## src/rtl/dsp_envelope_pkg.sv

```systemverilog
`default_nettype none
// ============================================================================
// Module      : dsp_envelope_pkg
// Description : Shared types, constants and helper functions for the per-voice
//               ADSR/GAIN envelope generator.
// Revision    : 1.0 - initial release
// ============================================================================
package dsp_envelope_pkg;

    typedef enum logic [1:0] {
        ST_ATTACK  = 2'd0,
        ST_DECAY   = 2'd1,
        ST_SUSTAIN = 2'd2,
        ST_RELEASE = 2'd3
    } env_state_e;

    localparam logic [10:0]        ENV_MAX          = 11'h7FF;
    localparam logic signed [12:0] ENV_MAX_S        = 13'sd2047;
    localparam logic signed [12:0] RELEASE_STEP     = 13'sd8;
    localparam logic signed [12:0] LINEAR_STEP      = 13'sd32;
    localparam logic signed [12:0] ATTACK_FAST_STEP = 13'sd1024;
    localparam logic signed [12:0] BENT_SLOW_STEP   = 13'sd8;
    localparam logic [10:0]        BENT_KNEE        = 11'h600;

    // Ticks between envelope steps for each 5-bit rate; 0 means "never".
    function automatic logic [11:0] rate_period(input logic [4:0] rate);
        logic [11:0] p;
        case (rate)
            5'd1:    p = 12'd2048;
            5'd2:    p = 12'd1536;
            5'd3:    p = 12'd1280;
            5'd4:    p = 12'd1024;
            5'd5:    p = 12'd768;
            5'd6:    p = 12'd640;
            5'd7:    p = 12'd512;
            5'd8:    p = 12'd384;
            5'd9:    p = 12'd320;
            5'd10:   p = 12'd256;
            5'd11:   p = 12'd192;
            5'd12:   p = 12'd160;
            5'd13:   p = 12'd128;
            5'd14:   p = 12'd96;
            5'd15:   p = 12'd80;
            5'd16:   p = 12'd64;
            5'd17:   p = 12'd48;
            5'd18:   p = 12'd40;
            5'd19:   p = 12'd32;
            5'd20:   p = 12'd24;
            5'd21:   p = 12'd20;
            5'd22:   p = 12'd16;
            5'd23:   p = 12'd12;
            5'd24:   p = 12'd10;
            5'd25:   p = 12'd8;
            5'd26:   p = 12'd6;
            5'd27:   p = 12'd5;
            5'd28:   p = 12'd4;
            5'd29:   p = 12'd3;
            5'd30:   p = 12'd2;
            5'd31:   p = 12'd1;
            default: p = 12'd0;
        endcase
        return p;
    endfunction

    // Saturate a signed intermediate into the 0..0x7FF envelope range.
    function automatic logic [10:0] env_clamp(input logic signed [12:0] v);
        logic [10:0] r;
        if (v < 13'sd0)
            r = 11'd0;
        else if (v > ENV_MAX_S)
            r = ENV_MAX;
        else
            r = v[10:0];
        return r;
    endfunction

    // Exponential decay amount: ((env-1)>>8)+1, forced to 0 at env=0.
    function automatic logic signed [12:0] exp_decrement(input logic [10:0] env);
        logic signed [12:0] r;
        if (env == 11'd0)
            r = 13'sd0;
        else
            r = $signed((({2'b00, env} - 13'd1) >> 8) + 13'd1);
        return r;
    endfunction

endpackage
`default_nettype wire

```

## src/rtl/dsp_envelope_rate_counter.sv

```systemverilog
`default_nettype none
// ============================================================================
// Module      : dsp_envelope_rate_counter
// Description : 11-bit tick down-counter producing an envelope step pulse
//               at the period selected by a 5-bit rate code.
// Revision    : 1.0 - initial release
// ============================================================================
module dsp_envelope_rate_counter
    import dsp_envelope_pkg::*;
(
    input  logic       clock,
    input  logic       reset,
    input  logic       tick,
    input  logic [4:0] rate,
    input  logic       restart,
    output logic       step
);

    logic [10:0] cnt_q;
    logic [10:0] cnt_d;

    // Next count and step: step fires when a tick finds the counter at zero;
    // rate 0 freezes the counter and never steps.
    always_comb begin
        cnt_d = cnt_q;
        step  = 1'b0;
        if (tick) begin
            if (restart) begin
                cnt_d = 11'd0;
            end else if (rate != 5'd0) begin
                if (cnt_q == 11'd0) begin
                    step  = 1'b1;
                    cnt_d = 11'(rate_period(rate) - 12'd1);
                end else begin
                    cnt_d = cnt_q - 11'd1;
                end
            end
        end
    end

    // Counter register.
    always_ff @(posedge clock or negedge reset) begin
        if (!reset)
            cnt_q <= 11'd0;
        else
            cnt_q <= cnt_d;
    end

endmodule
`default_nettype wire

```

## src/rtl/dsp_envelope.sv

```systemverilog
`default_nettype none
// ============================================================================
// Module      : dsp_envelope
// Description : Per-voice ADSR/GAIN envelope generator. Advances an 11-bit
//               envelope once per sample tick and scales the voice sample.
// Revision    : 1.0 - initial release
// ============================================================================
module dsp_envelope
    import dsp_envelope_pkg::*;
#(
    parameter int ENV_BITS    = 11,
    parameter int SAMPLE_BITS = 16
) (
    input  logic                   clock,
    input  logic                   reset,
    input  logic                   sample_tick,
    input  logic                   key_on,
    input  logic                   key_off,
    input  logic [7:0]             adsr1,
    input  logic [7:0]             adsr2,
    input  logic [7:0]             gain,
    input  logic [SAMPLE_BITS-1:0] sample_in,
    output logic [SAMPLE_BITS-1:0] sample_out,
    output logic                   out_valid,
    output logic [ENV_BITS-1:0]    envelope,
    output logic [6:0]             envx,
    output logic [7:0]             outx,
    output logic [1:0]             state
);

    env_state_e                   state_q, state_d;
    logic [ENV_BITS-1:0]          env_q, env_d;
    logic                         pend_on_q, pend_on_d;
    logic                         pend_off_q, pend_off_d;
    logic [SAMPLE_BITS-1:0]       sample_out_q, sample_out_d;
    logic                         out_valid_q, out_valid_d;

    logic                         kon_eff;
    logic                         koff_eff;
    logic                         adsr_mode;
    logic [4:0]                   rate;
    logic                         restart;
    logic                         step;

    assign kon_eff   = pend_on_q  | key_on;
    assign koff_eff  = pend_off_q | key_off;
    assign adsr_mode = adsr1[7];
    assign restart   = sample_tick & kon_eff & ~koff_eff;

    // Rate selection for the current state/mode; RELEASE and direct GAIN
    // do not use the counter, so they select rate 0 and freeze it.
    always_comb begin
        rate = 5'd0;
        if (state_q != ST_RELEASE) begin
            if (adsr_mode) begin
                case (state_q)
                    ST_ATTACK:  rate = {adsr1[3:0], 1'b1};
                    ST_DECAY:   rate = {1'b1, adsr1[6:4], 1'b0};
                    ST_SUSTAIN: rate = adsr2[4:0];
                    default:    rate = 5'd0;
                endcase
            end else if (gain[7]) begin
                rate = gain[4:0];
            end
        end
    end

    dsp_envelope_rate_counter u_rate_counter (
        .clock   (clock),
        .reset   (reset),
        .tick    (sample_tick),
        .rate    (rate),
        .restart (restart),
        .step    (step)
    );

    // Envelope/state update, key flag bookkeeping and output scaling.
    // A key event consumes its tick: no envelope step happens on that tick.
    always_comb begin
        logic signed [12:0]                   env_s;
        logic signed [12:0]                   sum;
        logic [10:0]                          env_next;
        logic signed [SAMPLE_BITS+ENV_BITS:0] product;

        state_d      = state_q;
        env_d        = env_q;
        pend_on_d    = kon_eff;
        pend_off_d   = koff_eff;
        sample_out_d = sample_out_q;
        out_valid_d  = sample_tick;
        env_s        = $signed({2'b00, env_q});
        sum          = env_s;
        env_next     = env_q;
        product      = '0;

        if (sample_tick) begin
            pend_on_d  = 1'b0;
            pend_off_d = 1'b0;
            if (koff_eff) begin
                state_d = ST_RELEASE;
            end else if (kon_eff) begin
                env_d   = '0;
                state_d = ST_ATTACK;
            end else if (state_q == ST_RELEASE) begin
                env_d = env_clamp(env_s - RELEASE_STEP);
            end else if (adsr_mode) begin
                if (step) begin
                    case (state_q)
                        ST_ATTACK: begin
                            sum   = env_s + ((rate == 5'd31) ? ATTACK_FAST_STEP : LINEAR_STEP);
                            env_d = env_clamp(sum);
                            if (sum > ENV_MAX_S)
                                state_d = ST_DECAY;
                        end
                        ST_DECAY: begin
                            env_next = env_clamp(env_s - exp_decrement(env_q));
                            env_d    = env_next;
                            if (env_next[10:8] == adsr2[7:5])
                                state_d = ST_SUSTAIN;
                        end
                        default: begin
                            env_d = env_clamp(env_s - exp_decrement(env_q));
                        end
                    endcase
                end
            end else if (!gain[7]) begin
                env_d = {gain[6:0], 4'b0000};
            end else if (step) begin
                case (gain[6:5])
                    2'd0:    sum = env_s - LINEAR_STEP;
                    2'd1:    sum = env_s - exp_decrement(env_q);
                    2'd2:    sum = env_s + LINEAR_STEP;
                    default: sum = env_s + ((env_q < BENT_KNEE) ? LINEAR_STEP : BENT_SLOW_STEP);
                endcase
                env_d = env_clamp(sum);
            end

            product      = $signed(sample_in) * $signed({1'b0, env_d});
            sample_out_d = SAMPLE_BITS'(product >>> ENV_BITS);
        end
    end

    // State, envelope, key flag and output registers.
    always_ff @(posedge clock or negedge reset) begin
        if (!reset) begin
            state_q      <= ST_RELEASE;
            env_q        <= '0;
            pend_on_q    <= 1'b0;
            pend_off_q   <= 1'b0;
            sample_out_q <= '0;
            out_valid_q  <= 1'b0;
        end else begin
            state_q      <= state_d;
            env_q        <= env_d;
            pend_on_q    <= pend_on_d;
            pend_off_q   <= pend_off_d;
            sample_out_q <= sample_out_d;
            out_valid_q  <= out_valid_d;
        end
    end

    assign sample_out = sample_out_q;
    assign out_valid  = out_valid_q;
    assign envelope   = env_q;
    assign envx       = env_q[ENV_BITS-1 -: 7];
    assign outx       = sample_out_q[SAMPLE_BITS-1 -: 8];
    assign state      = state_q;

endmodule
`default_nettype wire

```

## config.mk

```make
export PLATFORM = asap7
export DESIGN_NAME = dsp_envelope
export DESIGN_NICKNAME = d
export VERILOG_FILES = /design/src/rtl/dsp_envelope_pkg.sv /design/src/rtl/dsp_envelope_rate_counter.sv /design/src/rtl/dsp_envelope.sv
export SDC_FILE = /design/constraint.sdc
export NUM_CORES = 1
export LEC_CHECK = 0
export ABC_CLOCK_PERIOD_IN_PS = 3690
export BUFFER_PORTS_ARGS = -buffer_cell BUFx2_ASAP7_75t_R
export CAP_MARGIN = 20
export CORE_AREA = 1 1 17.3 25.6
export CORNER = WC
export CTS_BUF_LIST = BUFx2_ASAP7_75t_R
export DETAILED_ROUTE_END_ITERATION = 10
export DIE_AREA = 0 0 18.3 26.6
export PLACE_DENSITY_LB_ADDON = 0.25
export SYNTH_ARGS = -nofsm -noshare
export SYNTH_HDL_FRONTEND = slang
export SYNTH_SLANG_ARGS = --single-unit
```

## constraint.sdc

```tcl
# times in ps, capacitances in fF
create_clock -name clock -period 3690 [get_ports clock]
set_input_delay 922.5 -clock clock [delete_from_list [all_inputs] [get_ports clock]]
set_output_delay 922.5 -clock clock [all_outputs]
set_load 2 [all_outputs]
```

==> results of run 1 <==
sequential cells by signal (all words and copies together), names as in the netlist:
register and flops:
sample_out 16, envelope 11, u_rate_counter.cnt_q 11, state 2
out_valid 1, pend_off_q 1, pend_on_q 1
logic make-up (layout without fill, tap and decap cells):
logic type	Yosys count	count (layout)
simple gates	543	543
buf+inv	423	419
compound gates	305	305
fa+ha+maj	173	173
xor+xnor	116	116
flops	43	43
other cells	1	43
routing by layer:
metal,share of wire (%),global-route usage [%]
M5,1.7,1.45
M6,0.15,0
M4,7.8,1.91
M2,32,19.9
M7,0,0
M3,58,24.6
placed cells by master, fill, tap and decap left out, types with 8 or more instances in the layout:
cell type,instances
NAND2x1,92
AO21x1,93
XOR2x2,31
OR5x1,8
NOR2x1,44
OA31x2,11
AO221x1,17
MAJx2,27
OAI22x1,11
BUFx2,108
OA22x2,8
AND3x1,54
INVx1,304
TIEHIx1,43
AND4x1,30
DFFASRHQNx1,43
AND2x2,212
OA211x2,21
AO22x1,11
XNOR2x2,76
AOI21x1,22
OAI21x1,19
AND5x1,8
OR3x1,37
OR2x2,30
OR4x1,20
XNOR2x1,8
AO32x1,22
OA21x2,44
FAx1,146
per-stage QoR:
stage | worst slack, ps | hold slack, ps | area [um2] | util [%]
floorplan | 1089 | 83.5 | 179 | -
global placement | 814 | 88.0 | 183 | 46.3
detailed placement | 796 | 89.7 | 183 | 46.3
CTS | 911 | 86.9 | 184 | 46.5
global route | 822 | 90.4 | 184 | 46.5
finish | 879 | 88.4 | 184 | 46.5
worst paths after layout:
check,from,to,slack (ps),cells past startpoint
setup / recovery,adsr1[7],sample_out[15],879,34
hold / removal,u_rate_counter.cnt_q[5],u_rate_counter.cnt_q[5],88,1
setup reg to reg,envelope[4],sample_out[15],1428,37
hold reg to reg,u_rate_counter.cnt_q[5],u_rate_counter.cnt_q[5],88,1
max in group asynchronous,reset,state[1],2647,2
min in group asynchronous,reset,sample_out[15],817,1
worst register-to-register path: cells and delay by family, from the launching register on:
| kind | cells | stage delay [ps] |
|---|---|---|
| DFF | 1 | 192 |
| xor gates and xnor gates | 3 | 186 |
| and+or+nand+nor | 8 | 470 |
| buffers and inverters | 5 | 228 |
| adders and majority gates | 7 | 521 |
| AOI/OAI and AO/OA | 14 | 645 |
cell type report:
type                       count  area [um2]  area share (%)
tie                           43        1.88            1.02
timing repair buffer         103        7.51            4.09
inverter                     308        13.5            7.37
sequential                    43        16.3            8.88
clock inverter                 3       0.539           0.294
clock buffer                   5       0.365           0.198
tap                          180        5.25            2.86
multi-input combinational   1137         138            75.3
power groups by stage:
stage | Sequential, mW | Clock [mW] | Combinational (mW)
after floorplan | 0.0182 | 0 | 0.122
after CTS | 0.0196 | 0.00632 | 0.134
after detailed placement | 0.0199 | 0 | 0.134
final | 0.0196 | 0.00614 | 0.134
after global placement | 0.0198 | 0 | 0.133
after global routing | 0.0200 | 0.00666 | 0.140
synthesized netlist by cell type, drive strengths merged, types with 20 or more instances:
library cell  count
NOR2             44
OA211            21
OR2              30
NAND2            92
AO21             93
DFFASRHQN        43
AND3             54
AND4             30
XNOR2            84
AO32             22
BUF             115
INV             308
OA21             44
AOI21            22
OR3              37
FA              146
MAJ              27
XOR2             32
OR4              20
AND2            213
==> flow_metrics.py, run 1 <==
metrics = {
    "yosys": {
        "synth_comb_area_leader": "simple AND/OR/NAND/NOR gates",
        "synth_top_area_cell": "FAx1",
        "ys.flop_type": "DFFASRHQNx1",
        "async_reset_ff_share_pct": 100,
        "yosys_warnings": 1,
        "synth.yosys.seq_area_share_pct": 9.21,
        "synthCells": 1604,
        "synthXorXnorAreaFrac_pct": 10.6,
        "ys_ff_latch": 43,
        "yosysUniqueCellTypes": 45,
        "syn_area_um2": 177,
        "yosys.area_share.adder_pct": 18.8,
        "synth_compound_area_share_pct": 20.9,
        "yosys-top-cells-area": "FAx1 17%, AND2x2 10%, DFFASRHQNx1 9.2%",
        "synth_top_area_share_pct": 16.8,
        "post_synth_and_or_nand_nor_area_fraction_pct": 27.8,
        "syn_area_per_cell_um2": 0.110,
    },
    "die": {
        "core_area_um2": 395,
        "rows": 90,
        "die_h_um": 26.6,
        "start_util_pct": 44.8,
        "die_area_um2": 487,
        "die_x_um": 18.3,
        "ioPinCount": 90,
    },
    "sta": {
        "fin_crit_sh_pct": 76.2,
        "tns_ps": 0,
        "setup_viol": 0,
        "finalHoldViolations": 0,
        "max_freq_ghz": 0.356,
        "drv_slew": 0,
        "fin_crit_ps": 2811,
        "tightest_slew_ps": 256,
        "rsz0062_at_grt": "false",
        "max_slew_margin_pct": 20.0,
        "finClkSkew_ps": 15.1,
    },
    "min_path": {
        "hp-class": "reg -> reg",
    },
    "power_and_ir_drop": {
        "power.density_nw_per_um2": 867,
        "p_seq_share_pct": 12.3,
        "swShare_pct": 48.7,
        "p_comb_share_pct": 83.9,
        "clkPwrFrac_pct": 3.9,
        "p_total_mw": 0.159,
        "leakagePower_nw": 2260,
        "switchingPower_mw": 0.0775,
        "peakVddDrop_mv": 0.500,
        "p_int_mw": 0.0794,
    },
    "setup_path": {
        "worst-setup-path-type": "in -> reg",
        "worst-path-max-fanout": 23,
        "cp-end-kind": "flip-flop",
        "slowest_stage": "FAx1",
        "crit_family": "compound AO/OA/AOI/OAI gates",
        "critical_path_required_ps": 3763,
        "arrival_ps": 2884,
        "cp_slowest_stage_delay_ps": 129,
        "start_kind": "input port",
        "crit_buf_inv": 6,
    },
    "layout": {
        "final_layout_size_suffix_gt1_share_pct": 36.0,
        "area_growth_pct": 3.72,
        "antenna_cells": 0,
        "fillCellCount": 2150,
        "nNetsFinal": 1832,
        "finalNonFillerCells": 1822,
    },
    "clock_tree": {
        "insertion_delay_ps": 98,
        "cts_setup_buffers": 0,
        "cts_sinks": 43,
        "clock_path_buffers": 2,
        "cts_buffers": 5,
        "clkTransAtPathRegs_ps": 76,
        "clock_tree.root_cell": "BUFx2",
        "ctsHoldBuffers": 0,
        "cts_resized": 0,
        "h-tree-depth": 2,
        "tritoncts": "done",
    },
    "route": {
        "wl_m3_um": 2340,
        "dr_wl_m4_um": 317,
        "vias": 13300,
        "wl_m2_um": 1310,
        "dr.pass1.iters": 4,
        "wl_um": 4040,
        "drc": 0,
        "ant_nets": 0,
        "drt_iter0_markers": 371,
        "avgViaCountPerCell": 7.28,
        "wl_per_cell_um": 2.22,
    },
    "grt": {
        "grt_max_degree": 31,
        "grt_pass1_wl_um": 6420,
        "globalRoute.totalOverflow": 0,
        "grt_use_total_pct": 10.0,
        "grt_pass1_vias": 12600,
    },
    "placed_design": {
        "gp_congestion": 0.584,
        "io_buffers": 89,
        "place_inst": 1814,
        "dp_hpwl_um": 3410,
    },
    "status": {
        "outcome": "completed",
    },
    "flow_run": {
        "cap_violations": 0,
    },
}
No activity file was read; power rests on OpenSTA's default activity.
==> run 2: changes to the inputs <==
--- a/config.mk
+++ b/config.mk
@@ -5,14 +5,15 @@
 export SDC_FILE = /design/constraint.sdc
 export NUM_CORES = 1
 export LEC_CHECK = 0
-export ABC_CLOCK_PERIOD_IN_PS = 3690
+export ABC_AREA = 1
+export ABC_CLOCK_PERIOD_IN_PS = 2320
 export BUFFER_PORTS_ARGS = -buffer_cell BUFx2_ASAP7_75t_R
 export CAP_MARGIN = 20
-export CORE_AREA = 1 1 17.3 25.6
+export CORE_AREA = 1 1 17 25.2
 export CORNER = WC
 export CTS_BUF_LIST = BUFx2_ASAP7_75t_R
 export DETAILED_ROUTE_END_ITERATION = 10
-export DIE_AREA = 0 0 18.3 26.6
+export DIE_AREA = 0 0 18 26.2
 export PLACE_DENSITY_LB_ADDON = 0.25
 export SYNTH_ARGS = -nofsm -noshare
 export SYNTH_HDL_FRONTEND = slang
==> constraint.sdc (replaced) <==
# times in ps, capacitances in fF
create_clock -name clock -period 2320 [get_ports clock]
set_input_delay 580 -clock clock [delete_from_list [all_inputs] [get_ports clock]]
set_output_delay 580 -clock clock [all_outputs]
set_load 2 [all_outputs]
==> flow_metrics.py, run 2 <==
metrics = {
    "status": {
        "outcome": "completed",
    },
    "route": {
        "ant_nets": 0,
        "dr.pass1.iters": 5,
        "avgViaCountPerCell": 6.67,
        "drt_iter0_markers": 239,
        "wl_um": 3890,
        "drc": 0,
        "vias": 12500,
        "wl_per_cell_um": 2.07,
    },
    "sta": {
        "fin_crit_ps": 2235,
        "hold_slack_ps": 94.4,
        "drv_slew": 0,
        "rsz0062_at_grt": "false",
        "finClkSkew_ps": 12.2,
        "fin_crit_sh_pct": 96.3,
        "setup_viol": 0,
        "max_freq_ghz": 0.447,
        "tns_ps": 0,
        "tightest_slew_ps": 226,
        "finalHoldViolations": 0,
        "max_slew_margin_pct": 29.3,
    },
    "clock_tree": {
        "cts_setup_buffers": 0,
        "tritoncts": "done",
        "clock_path_buffers": 2,
        "cts_sinks": 43,
        "clock_tree.root_cell": "BUFx2",
        "cts_resized": 0,
        "ctsHoldBuffers": 0,
        "clkTransAtPathRegs_ps": 71,
        "cts_buffers": 5,
        "h-tree-depth": 2,
        "insertion_delay_ps": 90,
    },
    "yosys": {
        "ys.flop_type": "DFFASRHQNx1",
        "syn_area_um2": 170,
        "async_reset_ff_share_pct": 100,
        "ys_ff_latch": 43,
        "syn_area_per_cell_um2": 0.105,
        "yosysUniqueCellTypes": 45,
        "yosys-top-cells-area": "FAx1 18%, INVx1 10%, DFFASRHQNx1 9.6%",
        "synth.most_common_cell": "INVx1",
        "synth_top_area_cell": "FAx1",
        "yosys_warnings": 1,
        "synth_top_area_share_pct": 17.5,
        "synth.yosys.seq_area_share_pct": 9.58,
        "synthCells": 1622,
        "synthTopCellsByCount": "394 x INVx1, 184 x AND2x2, 149 x NOR2x1, 146 x FAx1, 96 x NAND2x1",
    },
    "power_and_ir_drop": {
        "p_seq_share_pct": 10.0,
        "p_int_mw": 0.143,
        "peakVddDrop_mv": 0.625,
        "swShare_pct": 51.8,
        "clkPwrFrac_pct": 2.8,
        "p_comb_share_pct": 87.2,
        "power.density_nw_per_um2": 1680,
        "leakagePower_nw": 2160,
        "switchingPower_mw": 0.156,
    },
    "layout": {
        "mostFrequentLayoutCell": "INVx1",
        "fillCellCount": 2201,
        "multi_input_area_um2": 129,
        "antenna_cells": 0,
        "fin_util_pct": 46.9,
        "final_layout_size_suffix_gt1_share_pct": 28.5,
        "final_area_um2": 179,
        "final-seq-area_um2": 16.3,
        "mostFrequentLayoutCells": "394 x INVx1, 184 x AND2x2, 149 x NOR2x1",
        "nNetsFinal": 1894,
        "area_growth_pct": 5.51,
        "largest_reg_flops": 16,
    },
    "placed_design": {
        "dp_hpwl_um": 3410,
        "io_buffers": 89,
        "post_dp_cell_area_um2": 179,
        "gp_congestion": 0.600,
    },
    "die": {
        "die_x_um": 18,
        "start_util_pct": 44.4,
        "die_area_um2": 472,
        "rows": 89,
        "die_h_um": 26.2,
        "core_area_um2": 383,
        "ioPinCount": 90,
    },
    "flow_run": {
        "cap_violations": 0,
    },
    "setup_path": {
        "worst-path-max-fanout": 16,
        "timing.critical_path.mode_cell": "FAx1",
        "start_kind": "input port",
        "critical_path_required_ps": 2379,
        "r2r_cells": 38,
        "r2r_end": "sample_out[14]",
        "cp-end-kind": "flip-flop",
        "arrival_ps": 2294,
        "r2r_setup_slack_ps": 252,
        "reg2reg_from": "state[1]",
        "worst-setup-path-type": "in -> reg",
        "cp_slowest_stage_delay_ps": 123,
        "slowest_stage": "FAx1",
    },
    "grt": {
        "grt_pass1_vias": 12200,
        "grt_use_total_pct": 10.1,
        "grt_pass1_wl_um": 6180,
        "globalRoute.totalOverflow": 0,
        "grt_max_degree": 39,
    },
    "min_path": {
        "hp-class": "reg -> reg",
        "hold_end": "u_rate_counter.cnt_q[5]",
        "hold_path_depth": 1,
        "holdCritStartpoint": "u_rate_counter.cnt_q[5]",
    },
}
[run 2: cell types whose count changed in the layout (fill, tap and decap cells not counted), sizes merged, moves of 19 or more]
cell   before  now
AND3       54   32
OR2        30    7
AOI21      22   74
OAI21      19   62
XOR2       32   76
MAJ        27    4
XNOR2      84   21
NOR2       44  155
INV       310  407
AND4       30    5
OR3        37   18
AND2      213  187
[run 2: layout make-up]
type	instances	area share, %
multi-input cells	1093	72.1
repair buffers	113	4.61
well taps	178	2.89
tie cells	43	1.05
clock buffers	5	0.203
inverters	404	9.97
clock inverters	3	0.138
flip-flops and latches	43	9.08
[run 2: worst max-delay path by stage]
stage          startpoint             end  slack, ps  cells after the start
2_1_floorplan     gain[7]  sample_out[14]        101                     40
3_3_place_gp      gain[7]  sample_out[14]         16                     38
3_5_place_dp      gain[7]  sample_out[14]        -10                     38
4_1_cts          adsr1[7]  sample_out[14]         97                     37
5_1_grt          adsr1[7]  sample_out[14]         28                     37
6_report         adsr1[7]  sample_out[14]         85                     37
[run 2: layer usage]
| metal | global-route usage, % | wire [um] | up-vias |
|---|---|---|---|
| M5 | 1.56 | 68 | 0 |
| M3 | 24.6 | 2240 | 586 |
| M4 | 1.11 | 275 | 63 |
| M2 | 20.9 | 1300 | 7197 |
| M7 | 0 | 0 | - |
| M6 | 0 | 0 | 0 |
| M1 | - | - | 4699 |
[run 2: cell families (layout without fill, tap and decap cells)]
family / after synthesis / after routing / share of synthesized area [%]
other: 1 / 43 / 0.0257
buffers and inverters: 485 / 525 / 14.4
DFF: 43 / 43 / 9.58
xor gates and xnor gates: 97 / 97 / 9.16
and+or+nand+nor: 529 / 529 / 28.6
AOI/OAI and AO/OA: 317 / 317 / 20.5
adders and majority gates: 150 / 150 / 17.8
[run 2: critical path: cells and delay by family]
kind                     cells  cell delay [ps]
XOR/XNOR                     1               43
buffers and inverters        6              192
adder cells (fa/ha/maj)      5              386
AND/OR/NAND/NOR             12              511
AO/OA/AOI/OAI               13              569
[run 2: power groups by stage]
stage | sequential, mW | clock [mW] | combinational, mW
6_report | 0.0302 | 0.00846 | 0.263
5_1_grt | 0.0305 | 0.00921 | 0.277
3_5_place_dp | 0.0305 | 0 | 0.264
2_1_floorplan | 0.0274 | 0 | 0.238
4_1_cts | 0.0301 | 0.00865 | 0.264
3_3_place_gp | 0.0305 | 0 | 0.263
[run 2: through the flow]
step | total power [mW] | setup WS [ps] | instances
after floorplan | 0.265 | 101 | 1664
after global placement | 0.293 | 15.6 | 1874
after detailed placement | 0.295 | -10.5 | 1874
after CTS | 0.303 | 96.7 | 1882
after global routing | 0.317 | 28.3 | 1882
final | 0.302 | 85.1 | 1882
